[config.mk]
export PLATFORM = asap7
export DESIGN_NAME = ps2_tx_flat
export DESIGN_NICKNAME = d
export VERILOG_FILES = /design/src/rtl/ps2_tx_if.sv /design/src/rtl/ps2_tx.sv /design/src/flat_wrapper.sv
export SDC_FILE = /design/constraint.sdc
export NUM_CORES = 1
export LEC_CHECK = 0
export BUFFER_PORTS_ARGS = -buffer_cell BUFx3_ASAP7_75t_R
export CAP_MARGIN = 20
export CELL_PAD_IN_SITES_DETAIL_PLACEMENT = 1
export CELL_PAD_IN_SITES_GLOBAL_PLACEMENT = 1
export CORE_ASPECT_RATIO = 1.2
export CORE_MARGIN = 1.5
export CORE_UTILIZATION = 40
export CORNER = TC
export DETAILED_ROUTE_END_ITERATION = 8
export GPL_ROUTABILITY_DRIVEN = 0
export PLACE_DENSITY = 0.78
export SYNTH_ARGS = -nofsm -noshare
export SYNTH_HDL_FRONTEND = slang
export SYNTH_SLANG_ARGS = --single-unit
[constraint.sdc]
# times in ps, capacitances in fF
create_clock -name CLK_CPU -period 590 [get_ports CLK_CPU]
set_clock_uncertainty 10 [all_clocks]
set_input_delay 29.5 -clock CLK_CPU [delete_from_list [all_inputs] [get_ports CLK_CPU]]
set_output_delay 29.5 -clock CLK_CPU [all_outputs]
set_load 5 [all_outputs]
[src/rtl/ps2_tx_if.sv]
// Command-byte handshake between a host-side producer and the PS/2 transmitter.
// valid/ready: a byte transfers on a rising clock edge where tx_valid and tx_ready are both high;
// tx_valid is ignored while tx_ready is low.
interface ps2_tx_if;
    logic [7:0] tx_data;
    logic       tx_valid;
    logic       tx_ready;

    modport master (
        output tx_data,
        output tx_valid,
        input  tx_ready
    );

    modport slave (
        input  tx_data,
        input  tx_valid,
        output tx_ready
    );
endinterface

[src/rtl/ps2_tx.sv]
// Host-to-keyboard PS/2 command transmitter: inhibits the bus, issues a request-to-send,
// shifts a byte out on device clock falls, and checks the device ACK with a timeout.
module ps2_tx #(
    parameter int INHIBIT_CYCLES = 2500,
    parameter int TIMEOUT_CYCLES = 50000
) (
    input  logic       CLK_CPU,
    input  logic       resetp,
    ps2_tx_if.slave    tx_if,
    input  logic       keyboard_clock,
    input  logic       keyboard_data,
    output logic       kb_clock_oe,
    output logic       kb_data_oe,
    output logic       busy,
    output logic       tx_done,
    output logic       tx_error,
    output logic [2:0] dbg_state_o
);

    localparam int MAX_CYCLES = (INHIBIT_CYCLES > TIMEOUT_CYCLES) ? INHIBIT_CYCLES : TIMEOUT_CYCLES;
    localparam int CW         = $clog2(MAX_CYCLES + 1);
    localparam logic [CW-1:0] INH_LAST = CW'(INHIBIT_CYCLES - 1);
    localparam logic [CW-1:0] TO_LAST  = CW'(TIMEOUT_CYCLES - 1);

    typedef enum logic [2:0] {
        IDLE      = 3'd0,
        INHIBIT   = 3'd1,
        START     = 3'd2,
        SHIFT     = 3'd3,
        ACK       = 3'd4,
        WAIT_IDLE = 3'd5
    } state_t;

    state_t        state_q;
    logic [9:0]    frame_q;
    logic [3:0]    bit_cnt_q;
    logic [CW-1:0] cnt_q;
    logic          clk_s1_q, clk_s2_q, clk_h_q;
    logic          dat_s1_q, dat_s2_q;
    logic          kb_clock_oe_q, kb_data_oe_q;
    logic          tx_ready_q, busy_q, tx_done_q, tx_error_q;

    logic clk_fall;
    assign clk_fall = clk_h_q & ~clk_s2_q;

    always_ff @(posedge CLK_CPU) begin
        if (resetp) begin
            state_q       <= IDLE;
            frame_q       <= '0;
            bit_cnt_q     <= '0;
            cnt_q         <= '0;
            clk_s1_q      <= 1'b1;
            clk_s2_q      <= 1'b1;
            clk_h_q       <= 1'b1;
            dat_s1_q      <= 1'b1;
            dat_s2_q      <= 1'b1;
            kb_clock_oe_q <= 1'b0;
            kb_data_oe_q  <= 1'b0;
            tx_ready_q    <= 1'b1;
            busy_q        <= 1'b0;
            tx_done_q     <= 1'b0;
            tx_error_q    <= 1'b0;
        end else begin
            clk_s1_q   <= keyboard_clock;
            clk_s2_q   <= clk_s1_q;
            clk_h_q    <= clk_s2_q;
            dat_s1_q   <= keyboard_data;
            dat_s2_q   <= dat_s1_q;
            tx_done_q  <= 1'b0;
            tx_error_q <= 1'b0;

            case (state_q)
                IDLE: begin
                    if (tx_if.tx_valid) begin
                        frame_q       <= {1'b1, ~^tx_if.tx_data, tx_if.tx_data};
                        cnt_q         <= '0;
                        bit_cnt_q     <= '0;
                        kb_clock_oe_q <= 1'b1;
                        kb_data_oe_q  <= 1'b0;
                        tx_ready_q    <= 1'b0;
                        busy_q        <= 1'b1;
                        state_q       <= INHIBIT;
                    end
                end
                INHIBIT: begin
                    if (cnt_q == INH_LAST) begin
                        cnt_q        <= '0;
                        kb_data_oe_q <= 1'b1;
                        state_q      <= START;
                    end else begin
                        cnt_q <= cnt_q + 1'b1;
                    end
                end
                START: begin
                    // Releasing the clock with data held low is the request-to-send (start bit).
                    kb_clock_oe_q <= 1'b0;
                    kb_data_oe_q  <= 1'b1;
                    cnt_q         <= '0;
                    bit_cnt_q     <= '0;
                    state_q       <= SHIFT;
                end
                SHIFT: begin
                    if (clk_fall) begin
                        kb_data_oe_q <= ~frame_q[0];
                        frame_q      <= {1'b0, frame_q[9:1]};
                        bit_cnt_q    <= bit_cnt_q + 1'b1;
                        cnt_q        <= '0;
                        if (bit_cnt_q == 4'd9) begin
                            state_q <= ACK;
                        end
                    end else if (cnt_q == TO_LAST) begin
                        kb_clock_oe_q <= 1'b0;
                        kb_data_oe_q  <= 1'b0;
                        tx_error_q    <= 1'b1;
                        tx_ready_q    <= 1'b1;
                        busy_q        <= 1'b0;
                        cnt_q         <= '0;
                        state_q       <= IDLE;
                    end else begin
                        cnt_q <= cnt_q + 1'b1;
                    end
                end
                ACK: begin
                    if (clk_fall && !dat_s2_q) begin
                        cnt_q   <= '0;
                        state_q <= WAIT_IDLE;
                    end else if (clk_fall || cnt_q == TO_LAST) begin
                        kb_clock_oe_q <= 1'b0;
                        kb_data_oe_q  <= 1'b0;
                        tx_error_q    <= 1'b1;
                        tx_ready_q    <= 1'b1;
                        busy_q        <= 1'b0;
                        cnt_q         <= '0;
                        state_q       <= IDLE;
                    end else begin
                        cnt_q <= cnt_q + 1'b1;
                    end
                end
                WAIT_IDLE: begin
                    if (clk_s2_q && dat_s2_q) begin
                        tx_done_q  <= 1'b1;
                        tx_ready_q <= 1'b1;
                        busy_q     <= 1'b0;
                        cnt_q      <= '0;
                        state_q    <= IDLE;
                    end else if (clk_fall) begin
                        cnt_q <= '0;
                    end else if (cnt_q == TO_LAST) begin
                        kb_clock_oe_q <= 1'b0;
                        kb_data_oe_q  <= 1'b0;
                        tx_error_q    <= 1'b1;
                        tx_ready_q    <= 1'b1;
                        busy_q        <= 1'b0;
                        cnt_q         <= '0;
                        state_q       <= IDLE;
                    end else begin
                        cnt_q <= cnt_q + 1'b1;
                    end
                end
                default: begin
                    kb_clock_oe_q <= 1'b0;
                    kb_data_oe_q  <= 1'b0;
                    tx_ready_q    <= 1'b1;
                    busy_q        <= 1'b0;
                    cnt_q         <= '0;
                    state_q       <= IDLE;
                end
            endcase
        end
    end

    assign tx_if.tx_ready = tx_ready_q;
    assign kb_clock_oe    = kb_clock_oe_q;
    assign kb_data_oe     = kb_data_oe_q;
    assign busy           = busy_q;
    assign tx_done        = tx_done_q;
    assign tx_error       = tx_error_q;
    assign dbg_state_o    = state_q;

endmodule

[src/flat_wrapper.sv]
// flat-port wrapper written by rule: the top's interface ports become plain ports
module ps2_tx_flat 
#(
    parameter int INHIBIT_CYCLES = 2500,
    parameter int TIMEOUT_CYCLES = 50000
)
  (CLK_CPU, resetp, keyboard_clock, keyboard_data, kb_clock_oe, kb_data_oe, busy, tx_done, tx_error, dbg_state_o, tx_if_tx_data, tx_if_tx_valid, tx_if_tx_ready);
  ps2_tx_if tx_if_i ();
  input  logic CLK_CPU;
  input  logic resetp;
  input  logic keyboard_clock;
  input  logic keyboard_data;
  output logic kb_clock_oe;
  output logic kb_data_oe;
  output logic busy;
  output logic tx_done;
  output logic tx_error;
  output logic [2:0] dbg_state_o;
  input wire logic [$bits(tx_if_i.tx_data)-1:0] tx_if_tx_data;
  input wire logic [$bits(tx_if_i.tx_valid)-1:0] tx_if_tx_valid;
  output wire logic [$bits(tx_if_i.tx_ready)-1:0] tx_if_tx_ready;
  assign tx_if_i.tx_data = tx_if_tx_data;
  assign tx_if_i.tx_valid = tx_if_tx_valid;
  assign tx_if_tx_ready = tx_if_i.tx_ready;
  ps2_tx #(.INHIBIT_CYCLES(INHIBIT_CYCLES), .TIMEOUT_CYCLES(TIMEOUT_CYCLES)) u_core (.CLK_CPU(CLK_CPU), .resetp(resetp), .tx_if(tx_if_i), .keyboard_clock(keyboard_clock), .keyboard_data(keyboard_data), .kb_clock_oe(kb_clock_oe), .kb_data_oe(kb_data_oe), .busy(busy), .tx_done(tx_done), .tx_error(tx_error), .dbg_state_o(dbg_state_o));
endmodule
==> out/qor.yml, run 1 <==
period_share_pct: 63.8
ir_worst_vdd_mv: 2.32
async_reset_ff_share_pct: 0
h-tree-depth: 2
track_usage_pct: 5.28
cts_tree: "built"
multi_input_area_um2: 21.2
startpoint_type: "flop"
r2r_end: "u_core.dbg_state_o[0]$_SDFFE_PP0P_"
num_rows: 38
rsz0062_at_grt: "false"
die_w_um: 11.7
routed_wl_um: 660
hold_depth: 4
relSlewSlack_pct: 64.1
insertion_delay_ps: 57
synth_area_um2: 36.2
routedWlPerCell_um: 1.72
yosysWarnings: 1
max_freq_mhz: 2660
status: "finished clean"
grt_pass1_vias: 2453
worstSetupEndpointType: "flop"
grt_max_degree: 29
grt_first_pass_wirelength_um: 1100
core_um2: 88.6
hold_class: "in -> reg"
clk_pin_slew_ps: 44
p_total_uw: 361
slowest_delay_ps: 99
cts-root-buf: "BUFx2"
ff2ff_path_depth: 6
postCtsResizedCells: 0
dpl.hpwl_um: 484
crit_chain: "INVx1 -> OR2x2 -> OR3x1 -> OA211x2 -> OA211x2 -> OAI22x1"
setup_violations: 0
ys_ff_latch: 44
overflow: 0
area_growth_pct: 12.6
synth_cells: 277
path_buf_inv: 1
setup.worst_path.class: "reg -> reg"
postRouteAntennaNets: 0
initial_core_util_pct: 40.8
yosys_most_used_dff: "DFFHQNx1"
cp_common_cell: "OA211x2"
drv_slew: 0
cts_buffers: 5
n_antenna_cell: 0
place.port_buffers: 21
nNetsFinal: 319
p_leak_nw: 34.1
cts_setup_buffers: 0
hold_start: "tx_if_tx_data[0]"
r2r_start: "u_core.dbg_state_o[2]$_SDFFE_PP0P_"
worstMarginPinSlew_ps: 115
synth_top_area_cell: "DFFHQNx1"
vias_per_cell: 6.47
setup-tns-final_ps: 0
die-area_um2: 157
dieHeight_um: 13.4
ys_types: 32
synth_top_area_share_pct: 35.5
synth_nets: 290
initialDrtViolationCount: 37
clock_path_buffers: 2
critPathSlowestCell: "DFFHQNx1"
drive_gt1_share_pct: 37.1
ys_seq_area_share_pct: 35.5
synth_area_leaders: "DFFHQNx1, NAND2x1, AOI211x1"
r2r_slack_ps: 214
critPathMaxFanout: 28
drc: 0
cts_sinks: 44
hold_path_end: "u_core.frame_q[0]$_SDFFE_PP0P_"
fin_crit_ps: 376
maxCapViolCount: 0
cp.arrival_ps: 414
ff_latch_area_um2: 12.8
cpLargestDelayFamily: "simple AND/OR/NAND/NOR gates"
worstPathRequired_ps: 627
cellPowerDensity_nw_per_um2: 8850
num_vias: 2478
finalHoldViolCount: 0
final.fill_count: 577
avgSynthCellArea_um2: 0.131
drt_first_pass_iters: 4
boundaryPins: 22
==> cell usage after synthesis, types with 3 or more instances <==
library cell,instances
OR3x1,13
XNOR2x2,9
AND3x1,16
OR4x1,9
AOI211x1,11
BUFx2,7
OAI22x1,3
XOR2x2,5
AOI21x1,7
NOR2x1,11
AND4x1,4
OAI21x1,6
INVx1,23
OR2x2,16
OA211x2,15
OA21x2,11
NAND2x1,27
BUFx3,3
AND2x2,9
DFFHQNx1,44
AO21x1,13
==> worst max-delay path by stage <==
stage,cells past startpoint,slack (ps),startpoint,to
global route,6,197,u_core.dbg_state_o[2]$_SDFFE_PP0P_,u_core.dbg_state_o[0]$_SDFFE_PP0P_
finish,6,214,u_core.dbg_state_o[2]$_SDFFE_PP0P_,u_core.dbg_state_o[0]$_SDFFE_PP0P_
global placement,6,224,u_core.dbg_state_o[2]$_SDFFE_PP0P_,u_core.dbg_state_o[0]$_SDFFE_PP0P_
floorplan,6,272,u_core.cnt_q[2]$_SDFFE_PP0P_,u_core.cnt_q[15]$_SDFFE_PP0P_
detailed placement,6,216,u_core.dbg_state_o[2]$_SDFFE_PP0P_,u_core.dbg_state_o[0]$_SDFFE_PP0P_
CTS,6,214,u_core.dbg_state_o[2]$_SDFFE_PP0P_,u_core.dbg_state_o[0]$_SDFFE_PP0P_
==> layout make-up <==
cell class / count / area share (%)
clock buffer: 5 / 0.895
clock inverter: 3 / 0.537
inverter: 24 / 2.61
multi-input combinational: 197 / 52.2
sequential: 44 / 31.5
tap: 76 / 5.44
timing repair buffer: 34 / 6.84
==> layer usage <==
layer / wire length, um / vias to the layer above / track usage, % / share of wire [%]
M1: - / 1026 / - / -
M2: 269 / 1369 / 10.9 / 41
M3: 347 / 66 / 11.5 / 53
M4: 30 / 17 / 1.55 / 4.5
M5: 13 / 0 / 1.47 / 2.0
M6: 0 / 0 / 0 / 0
M7: 0 / - / 0 / 0
==> stage by stage <==
stage	util (%)	hold slack [ps]	instances	cell area (um^2)	setup slack, ps
global placement	44.2	36.2	362	39.2	224
detailed placement	44.2	36.6	362	39.2	216
CTS	45.9	0.0920	382	40.6	214
floorplan	-	29.6	277	36.2	272
finish	45.9	2.96	383	40.7	214
global route	45.9	0.100	383	40.7	197
==> worst reg2reg max path: cells and delay by family, from the launching register on <==
| family | cells | stage delay (ps) |
|---|---|---|
| flops | 1 | 99 |
| buf+inv | 1 | 46 |
| compound gates | 3 | 96 |
| simple gates | 2 | 116 |
==> timing repair <==
action,in CTS,in global routing
endpoints found under the setup margin,0,0
hold endpoints to repair,16,1
hold buffers,12,1
==> layout by cell type (no fill, tap or decap) <==
master and instances:
DFFHQNx1 44, NAND2x1 27, INVx1 23, BUFx3 21
BUFx2 18, AND3x1 16, OR2x2 16, OA211x2 15
OR3x1 13, AO21x1 13, NOR2x1 11, AOI211x1 11
OA21x2 11, AND2x2 9, OR4x1 9, XNOR2x2 9
AOI21x1 7, OAI21x1 6, XOR2x2 5, AND4x1 4
OAI22x1 3, INVx3 3, AND5x1 2, OR5x1 2
NOR3x1 2, OA22x2 2, INVx2 1, AND3x2 1
OA31x2 1, AO211x2 1, AO21x2 1
==> sequential cells by signal (all words and copies together), names as in the netlist <==
name and count:
u_core.cnt_q 16, u_core.frame_q 10, u_core.bit_cnt_q 4, u_core.dbg_state_o 3, u_core.busy 1, u_core.clk_h_q 1, u_core.clk_s1_q 1, u_core.clk_s2_q 1
u_core.dat_s1_q 1, u_core.dat_s2_q 1, u_core.kb_clock_oe 1, u_core.kb_data_oe 1, u_core.tx_done 1, u_core.tx_error 1, u_core.tx_if.tx_ready 1
==> cells by family after synthesis <==
family,synth area share (%)
xor gates and xnor gates,6.21
and+or+nand+nor,28.4
buffers and inverters,5.80
DFF,35.5
AOI/OAI and AO/OA,24.1
==> report_power, final <==
group	total [mW]	switching (mW)	leakage, nW	internal [mW]
clock network	0.0416	0.0307	0.571	0.0108
logic	0.181	0.0981	23.8	0.0831
registers	0.138	0.0184	9.76	0.119
Note: power is estimated with default switching activity, not from simulation.
==> run 2: changes to the inputs <==
- clock period: 590 -> 390 ps (I/O delays scaled with it)
==> out/qor.yml, run 2 (synthesis results as in run 1) <==
worstSetupEndpointType: "flop"
grt_pass1_vias: 2473
dpl.hpwl_um: 514
finalHoldViolCount: 0
critPathMaxFanout: 20
setup-tns-final_ps: 0
cpLargestDelayFamily: "compound AO/OA/AOI/OAI gates"
status: "finished clean"
num_vias: 2530
grt_first_pass_wirelength_um: 1130
drive_gt1_share_pct: 38.9
area_growth_pct: 15.9
final_cell_mix: "DFFHQNx1, NAND2x1, BUFx2, BUFx3, INVx1"
crit_chain: "OR2x2 -> OR2x2 -> BUFx3 -> AOI21x1 -> OA211x2 -> AOI211x1 -> BUFx2"
reg_top3: "u_core.cnt_q (16), u_core.frame_q (10), u_core.bit_cnt_q (4)"
setup.worst_path.class: "reg -> reg"
cp.arrival_ps: 393
drv_slew: 0
cts_buffers: 5
nNetsFinal: 328
worstMarginPinSlew_ps: 92.9
drt_first_pass_iters: 4
placed_cell_area_um2: 39.5
hold_class: "in -> reg"
top_register: "u_core.cnt_q"
startpoint_type: "flop"
fin_crit_ps: 354
initialDrtViolationCount: 77
final.fill_count: 581
cts_sinks: 44
track_usage_pct: 5.54
ir_worst_vdd_mv: 3.68
h-tree-depth: 2
relSlewSlack_pct: 71.0
cts-root-buf: "BUFx2"
place.port_buffers: 21
core_um2: 88.6
final_area_um2: 41.9
overflow: 0
path_buf_inv: 2
postRouteAntennaNets: 0
clk_pin_slew_ps: 45
initial_core_util_pct: 40.8
slowest_delay_ps: 91
cts_tree: "built"
cp_common_cell: "OR2x2"
final_common_cell: "DFFHQNx1"
die_w_um: 11.7
period_share_pct: 90.9
routedWlPerCell_um: 1.74
p_leak_nw: 35.9
worstPathRequired_ps: 428
die-area_um2: 157
routed_wl_um: 684
boundaryPins: 22
maxCapViolCount: 0
grt_max_degree: 21
rsz0062_at_grt: "false"
vias_per_cell: 6.45
n_antenna_cell: 0
setup_violations: 0
critPathSlowestCell: "DFFHQNx1"
drc: 0
cts_setup_buffers: 0
cellPowerDensity_nw_per_um2: 13900
insertion_delay_ps: 58
max_freq_mhz: 2820
clock_path_buffers: 2
num_rows: 38
dieHeight_um: 13.4
largest_register_ffs: 16
-- run 2: metrics by stage --
stage | instances | setup WS [ps] | total power [mW] | util (%) | hold WS (ps)
floorplan | 277 | 72.1 | 0.455 | - | 19.6
global placement | 365 | 57.9 | 0.488 | 44.5 | 34.7
detailed placement | 365 | 49.1 | 0.491 | 44.5 | 34.9
CTS | 391 | 40.2 | 0.587 | 47.2 | 1.76
global route | 392 | 23.0 | 0.606 | 47.3 | 1.45
finish | 392 | 35.5 | 0.584 | 47.3 | 6.03
-- run 2: timing repair --
action / CTS / global route
hold buffers: 18 / 1
setup endpoints to repair: 0 / 0
hold endpoints to repair: 18 / 1
resized for setup: 0 / 0
-- run 2: tightest hold or removal path: cells and delay by family --
family | cells | cell delay, ps
buffers and inverters | 2 | 32
AND/OR/NAND/NOR | 1 | 10
AO/OA/AOI/OAI | 2 | 33
-- run 2: where the power goes --
group / internal (mW) / switching, mW / leakage [nW]
clock: 0.0502 / 0.0452 / 1.44
combinational: 0.130 / 0.154 / 24.7
sequential: 0.181 / 0.0252 / 9.76
-- run 2: final cells by class --
cell class                 count  area, um^2  share of cell area, %
clock buffer                   7        1.01                   2.40
clock inverter                 1      0.0729                  0.174
inverter                      24        1.06                   2.54
multi-input combinational    197        21.2                   50.7
sequential                    44        12.8                   30.6
tap                           76        2.22                   5.29
timing repair buffer          43        3.48                   8.31
-- run 2: routing by layer --
layer | part of all wire [%] | vias to the layer above | routed length, um | track usage [%]
M7 | 0 | - | 0 | 0
M6 | 0 | 0 | 0 | 0
M5 | 2.2 | 0 | 15 | 1.63
M4 | 7.6 | 17 | 52 | 1.91
M3 | 51 | 95 | 352 | 11.9
M2 | 39 | 1374 | 264 | 11.5
M1 | - | 1044 | - | -
-- run 2: final timing paths --
kind                                                          from                              to  slack (ps)  depth (start not counted)
worst min register to register          u_core.dat_s1_q$_SDFF_PP1_      u_core.dat_s2_q$_SDFF_PP1_          27                          1
worst max register to register  u_core.dbg_state_o[0]$_SDFFE_PP0P_  u_core.frame_q[2]$_SDFFE_PP0P_          36                          7
worst min-delay path                              tx_if_tx_data[7]  u_core.frame_q[7]$_SDFFE_PP0P_           6                          5
worst max-delay path            u_core.dbg_state_o[0]$_SDFFE_PP0P_  u_core.frame_q[2]$_SDFFE_PP0P_          36                          7
